## config.mk

```make
export PLATFORM = asap7
export DESIGN_NAME = motion_filter
export DESIGN_NICKNAME = d
export VERILOG_FILES = /design/src/rtl/motion_filter.sv
export SDC_FILE = /design/constraint.sdc
export NUM_CORES = 1
export LEC_CHECK = 0
export ABC_AREA = 1
export BUFFER_PORTS_ARGS = -buffer_cell BUFx2_ASAP7_75t_R
export CAP_MARGIN = 20
export CORE_MARGIN = 1
export CORE_UTILIZATION = 36
export CORNER = BC
export DETAILED_ROUTE_END_ITERATION = 8
export PLACE_DENSITY = 0.63
export REMOVE_ABC_BUFFERS = 1
export SETUP_SLACK_MARGIN = 5.0
export SLEW_MARGIN = 40
export SYNTH_ARGS = -nofsm -noshare
export SYNTH_HDL_FRONTEND = slang
export SYNTH_SLANG_ARGS = --single-unit
```

## constraint.sdc

```tcl
# times in ps, capacitances in fF
create_clock -name clk -period 340 [get_ports clk]
set_clock_uncertainty 5 [all_clocks]
set_input_delay 0 -clock clk [delete_from_list [all_inputs] [get_ports clk]]
set_output_delay 0 -clock clk [all_outputs]
set_load 5 [all_outputs]
```

## src/rtl/motion_filter.sv

```systemverilog
// motion_filter: turns the raw motion-detector levels (and optionally the
// manual jump button) into clean runner commands in the clk_33m domain.
// Inputs are synchronized, the jump/duck levels are debounced, and jump
// edges become single-cycle pulses followed by a cooldown. Ducking is held
// for a minimum time once entered.
// Optional feature: define MOTION_FILTER_BTN_EN to synchronize btn_jump and
// use its rising edges as jump events; otherwise btn_jump is ignored.
`timescale 1ns/1ps
module motion_filter #(
   parameter int SYNC_STAGES     = 2,
   parameter int DEBOUNCE_CYCLES = 330000,
   parameter int COOLDOWN_CYCLES = 16500000,
   parameter int DUCK_MIN_CYCLES = 3300000
) (
   input  logic       clk,
   input  logic       reset_n,
   input  logic       jumping_raw,
   input  logic       ducking_raw,
   input  logic       btn_jump,
   output logic       jump_pulse,
   output logic       ducking,
   output logic [1:0] state,
   output logic [7:0] jump_count
);
   localparam int DB_W = $clog2(DEBOUNCE_CYCLES + 1);
   localparam int CD_W = $clog2(COOLDOWN_CYCLES + 1);
   localparam int DM_W = $clog2(DUCK_MIN_CYCLES + 1);
   localparam logic [DB_W-1:0] DB_LAST = DB_W'(DEBOUNCE_CYCLES - 1);
   localparam logic [CD_W-1:0] CD_LAST = CD_W'(COOLDOWN_CYCLES - 1);
   localparam logic [DM_W-1:0] DM_LAST = DM_W'(DUCK_MIN_CYCLES - 1);

   localparam logic [1:0] S_IDLE     = 2'd0;
   localparam logic [1:0] S_COOLDOWN = 2'd1;
   localparam logic [1:0] S_DUCK     = 2'd2;

   // Handshake: none. All commands are plain registered levels/pulses; a
   // consumer samples jump_pulse on every clk edge and must not miss one.

   logic [SYNC_STAGES-1:0] jump_sync_q, jump_sync_d;
   logic [SYNC_STAGES-1:0] duck_sync_q, duck_sync_d;
   logic [DB_W-1:0]        jump_cnt_q, jump_cnt_d;
   logic [DB_W-1:0]        duck_cnt_q, duck_cnt_d;
   logic                   jump_db_q, jump_db_d;
   logic                   duck_db_q, duck_db_d;
   logic                   jump_dly_q, jump_dly_d;
   logic                   jump_sync, duck_sync;
   logic                   btn_rise;
   logic                   jump_evt;

   logic [1:0]             state_q, state_d;
   logic                   pulse_q, pulse_d;
   logic                   ducking_q, ducking_d;
   logic [7:0]             count_q, count_d;
   logic [CD_W-1:0]        cd_cnt_q, cd_cnt_d;
   logic [DM_W-1:0]        dm_cnt_q, dm_cnt_d;

   assign jump_sync = jump_sync_q[SYNC_STAGES-1];
   assign duck_sync = duck_sync_q[SYNC_STAGES-1];

`ifdef MOTION_FILTER_BTN_EN
   logic [SYNC_STAGES-1:0] btn_sync_q, btn_sync_d;
   logic                   btn_prev_q, btn_prev_d;

   // Button synchronizer plus one flop of history for edge detection.
   always_comb begin
      btn_sync_d = {btn_sync_q[SYNC_STAGES-2:0], btn_jump};
      btn_prev_d = btn_sync_q[SYNC_STAGES-1];
   end

   // Button synchronizer and edge-history registers.
   always_ff @(posedge clk or negedge reset_n) begin
      if (!reset_n) begin
         btn_sync_q <= '0;
         btn_prev_q <= 1'b0;
      end else begin
         btn_sync_q <= btn_sync_d;
         btn_prev_q <= btn_prev_d;
      end
   end

   assign btn_rise = btn_sync_q[SYNC_STAGES-1] & ~btn_prev_q;
`else
   // The button is not part of this build; keep the port but drop its logic.
   logic unused_btn_jump;
   assign unused_btn_jump = btn_jump;
   assign btn_rise        = 1'b0;
`endif

   // Synchronizers and debounce of the jump and duck levels.
   always_comb begin
      jump_sync_d = {jump_sync_q[SYNC_STAGES-2:0], jumping_raw};
      duck_sync_d = {duck_sync_q[SYNC_STAGES-2:0], ducking_raw};
      jump_dly_d  = jump_db_q;

      jump_db_d  = jump_db_q;
      jump_cnt_d = '0;
      if (jump_sync != jump_db_q) begin
         if (jump_cnt_q == DB_LAST) jump_db_d  = jump_sync;
         else                       jump_cnt_d = jump_cnt_q + DB_W'(1);
      end

      duck_db_d  = duck_db_q;
      duck_cnt_d = '0;
      if (duck_sync != duck_db_q) begin
         if (duck_cnt_q == DB_LAST) duck_db_d  = duck_sync;
         else                       duck_cnt_d = duck_cnt_q + DB_W'(1);
      end
   end

   // Input conditioning registers.
   always_ff @(posedge clk or negedge reset_n) begin
      if (!reset_n) begin
         jump_sync_q <= '0;
         duck_sync_q <= '0;
         jump_cnt_q  <= '0;
         duck_cnt_q  <= '0;
         jump_db_q   <= 1'b0;
         duck_db_q   <= 1'b0;
         jump_dly_q  <= 1'b0;
      end else begin
         jump_sync_q <= jump_sync_d;
         duck_sync_q <= duck_sync_d;
         jump_cnt_q  <= jump_cnt_d;
         duck_cnt_q  <= duck_cnt_d;
         jump_db_q   <= jump_db_d;
         duck_db_q   <= duck_db_d;
         jump_dly_q  <= jump_dly_d;
      end
   end

   // Both sources firing together still make a single event.
   assign jump_evt = (jump_db_q & ~jump_dly_q) | btn_rise;

   // Command FSM: jump has priority, cooldown drops edges, duck has a min hold.
   always_comb begin
      state_d  = state_q;
      pulse_d  = 1'b0;
      cd_cnt_d = '0;
      dm_cnt_d = '0;
      count_d  = count_q;
      case (state_q)
         S_IDLE: begin
            if (jump_evt) begin
               pulse_d = 1'b1;
               state_d = S_COOLDOWN;
            end else if (duck_db_q) begin
               state_d = S_DUCK;
            end
         end
         S_COOLDOWN: begin
            if (cd_cnt_q == CD_LAST) state_d  = duck_db_q ? S_DUCK : S_IDLE;
            else                     cd_cnt_d = cd_cnt_q + CD_W'(1);
         end
         S_DUCK: begin
            if (jump_evt) begin
               pulse_d = 1'b1;
               state_d = S_COOLDOWN;
            end else begin
               // dm_cnt_q counts completed DUCK cycles; the current one is the +1.
               if (!duck_db_q && dm_cnt_q == DM_LAST) state_d = S_IDLE;
               dm_cnt_d = (dm_cnt_q == DM_LAST) ? dm_cnt_q : dm_cnt_q + DM_W'(1);
            end
         end
         default: state_d = S_IDLE;
      endcase
      if (pulse_d) count_d = count_q + 8'd1;
      ducking_d = (state_d == S_DUCK);
   end

   // FSM state and registered outputs.
   always_ff @(posedge clk or negedge reset_n) begin
      if (!reset_n) begin
         state_q   <= S_IDLE;
         pulse_q   <= 1'b0;
         ducking_q <= 1'b0;
         count_q   <= 8'd0;
         cd_cnt_q  <= '0;
         dm_cnt_q  <= '0;
      end else begin
         state_q   <= state_d;
         pulse_q   <= pulse_d;
         ducking_q <= ducking_d;
         count_q   <= count_d;
         cd_cnt_q  <= cd_cnt_d;
         dm_cnt_q  <= dm_cnt_d;
      end
   end

   assign jump_pulse = pulse_q;
   assign ducking    = ducking_q;
   assign state      = state_q;
   assign jump_count = count_q;

endmodule

```

==> metrics.csv <==
metric,value,unit
RSZ-0062 raised after global routing,no,
"Reg clk slew, reported paths",30,ps
power per cell area,5623,nW/um2
post-synthesis simple-gate area fraction,34.85,%
outcome,"complete, no violations",
max cap viols,0,
HP Class,primary input to asynchronous set/reset pin,
cells along the critical path,NOR2x2 -> NAND2x1 -> NOR2x2 -> AND3x1 -> NAND2x1 -> AND2x2 -> NOR2x1,
DIE AREA,302.8,um2
Die Y,17.40,um
Cell Rows,56,
Post-Place Worst Slack,132.5,ps
starting density of the core,36.82,%
first-pass GRT wire length,2273,um
n_diodes,0,
CP required,377,ps
Tmin final,211.6,ps
DR WL/cell,1.564,um
fin nets,751,
DRC,0,
post-route ant nets,0,
combinational family with the most area after synthesis,simple AND/OR/NAND/NOR gates,
Worst setup startpoint,cd_cnt_q[5],
CP Max Fanout,11,
"Avg Cell Area, Syn",0.1402,um2
WS Path Type,flip-flop to flip-flop,
Slew headroom,52.15,%
R2R Path Start,cd_cnt_q[5],
critical path capture point type,flip-flop,
synthesized instance count,609,
#FFs+latches synth,102,
FMAX,4.725,GHz
Die W,17.40,um
via/cell ratio,6.087,
"CP delay by family, top",simple AND/OR/NAND/NOR gates,
vias in the first global route,4884,
DP HPWL,991.3,um
Ys Warns,1,
startpoint types,flip-flop,
worst-case clock buffer depth,2,
H-Tree Depth,3,
CTS tree,built,
largest net degree at the start of global routing,68,
CP peak stage delay,65,ps
Initial DRT Pass Iterations,4,
Filler Cell Count,1203,
adder-cell share of the synthesized area,0,%
Total GRT Usage,5.684,%
Lkg Pwr,42.14,nW
maximum vdd drop,2.262,mV
Netlist cell types,30,
Final Setup Violations,0,
crit path DAT,248,ps
Bufs and invs on worst path,0,
Synth-to-Final Area Change,13.12,%
Compound-Gate Fraction of Synth Area,10.86,%
Mapped Area,85.38,um2
slowest CP cell,DFFASRHQNx1,
Slew Limit Fails,0,
Worst-Margin Slew,153.1,ps
post-synthesis xor/xnor area fraction,3.210,%
Overflow after GRT,0,
Final WS setup,128.4,ps
Vias,5253,
final period utilization,62.25,%
clock sink count,102,
TritonCTS Buffers,9,
IO buf count,15,
I/O pin cnt,17,
sequential-to-total area share from yosys stat,45.29,%
Iteration-0 DRC Markers,104,
Fin. Hold Viols,0,
share of layout cells above drive strength 1,17.71,%
Post-CTS Setup Bufs,0,
CTS root buf,BUFx4,
Core Area,231.9,um2
Clock Latency Late Sink,53,ps
final setup TNS,0,ps
"wirelength, routed",1350,um
GP Congestion,0.5694,
==> power breakdown <==
group,total (mW),internal [mW],switching (mW)
combinational,0.0360,0.00854,0.0274
clock,0.253,0.0894,0.163
sequential,0.254,0.252,0.00245
total,0.543,0.350,0.193
==> cell usage in the layout (no fill, tap or decap) <==
cell type	Yosys	final
NAND2x1	69	69
INVx3	0	2
BUFx6f	3	1
AND3x1	53	53
AND4x1	16	16
NAND3x2	1	1
XOR2x2	15	15
OA21x2	14	14
OA211x2	2	2
AND3x2	2	2
INVx2	2	2
TIEHIx1	1	102
INVx5	0	1
XNOR2x2	1	1
OAI21x1	23	23
NOR2x2	12	12
NAND3x1	14	14
OR3x1	2	2
OR2x2	3	3
NOR3x1	7	7
AND3x4	1	1
NOR2x1	80	80
OR4x1	12	12
AO21x1	23	23
DFFASRHQNx1	102	102
AND2x2	24	24
AOI21x1	25	25
BUFx8	0	1
BUFx4	0	9
BUFx2	5	32
XOR2x1	1	1
INVx1	89	89
CKINVDCx5p33	0	1
NAND2x2	6	6
INVx4	1	3
==> cell usage after synthesis (all sizes together) <==
master | count | area [um2]
AND2 | 24 | 2.100
AND3 | 56 | 5.045
AND4 | 16 | 1.633
AO21 | 23 | 2.012
AOI21 | 25 | 2.916
BUF | 8 | 0.8019
DFFASRHQN | 102 | 38.67
INV | 92 | 4.097
NAND2 | 75 | 6.911
NAND3 | 15 | 2.537
NOR2 | 92 | 8.748
NOR3 | 7 | 1.123
OA21 | 14 | 1.429
OA211 | 2 | 0.2333
OAI21 | 23 | 2.683
OR2 | 3 | 0.2624
OR3 | 2 | 0.1750
OR4 | 12 | 1.225
TIEHI | 1 | 0.04374
XNOR2 | 1 | 0.1604
XOR2 | 16 | 2.581
==> kinds of logic after synthesis <==
group,Yosys count
XOR/XNOR,17
buffers and inverters,100
flip-flops,102
AND/OR/NAND/NOR,302
other,1
AO/OA/AOI/OAI,87
==> worst min-delay path, delay by kind of cell <==
family	cells	cell delay, ps
buf+inv	6	74
==> final timing paths <==
| check | to | slack [ps] | cells after the start |
|---|---|---|---|
| worst max register to register | cd_cnt_q[22] | 128 | 7 |
| worst min register to register | duck_sync_q[1] | 25 | 1 |
| worst min-delay path | cd_cnt_q[19] | 5 | 6 |
| worst max-delay path | cd_cnt_q[22] | 128 | 7 |
| max in group asynchronous | jump_sync_q[0] | 242 | 7 |
| min in group clk | duck_sync_q[0] | 12 | 7 |
==> flip-flops by register name, summed over array words and instances, names as in the netlist <==
name,count
cd_cnt_q,24
dm_cnt_q,22
duck_cnt_q,19
jump_cnt_q,19
jump_count,8
duck_sync_q,2
jump_sync_q,2
duck_db_q,1
ducking,1
jump_db_q,1
jump_dly_q,1
jump_pulse,1
state,1
==> repair_timing <==
| action | 4_1_cts | 5_1_grt |
|---|---|---|
| hold buffers | 17 | 0 |
| hold endpoints to repair | 104 | 0 |
| resized for setup | 0 | 0 |
==> per-layer routing <==
layer	wire length [um]	track usage, %	share of wire (%)
M5	18	1.190	1.3
M3	666	10.98	49
M4	74	1.564	5.5
M7	0	0	0
M2	591	14.16	44
M6	0	0	0
==> final cells by class <==
class                      instances  area, um2  share of cell area (%)
inverter                          92      4.097                   4.242
multi-input combinational        406      41.77                   43.25
tie                              102      4.461                   4.620
tap                              112      3.266                   3.382
clock buffer                      10      1.094                   1.132
sequential                       102      38.67                   40.04
clock inverter                     6     0.7436                  0.7699
timing repair buffer              33      2.479                   2.566
==> metrics by stage <==
| stage | utilization [%] | hold WS (ps) | area [um2] | std cells | power (mW) |
|---|---|---|---|---|---|
| floorplan | - | -21.90 | 89.00 | 702 | 0.2831 |
| global placement | 40.32 | -3.896 | 93.50 | 830 | 0.2948 |
| detailed placement | 40.32 | -3.866 | 93.50 | 830 | 0.2948 |
| CTS | 41.65 | 7.602 | 96.58 | 863 | 0.5494 |
| global route | 41.65 | 9.453 | 96.58 | 863 | 0.5665 |
| finish | 41.65 | 4.573 | 96.58 | 863 | 0.5430 |
(Power assumes the default switching activity.)
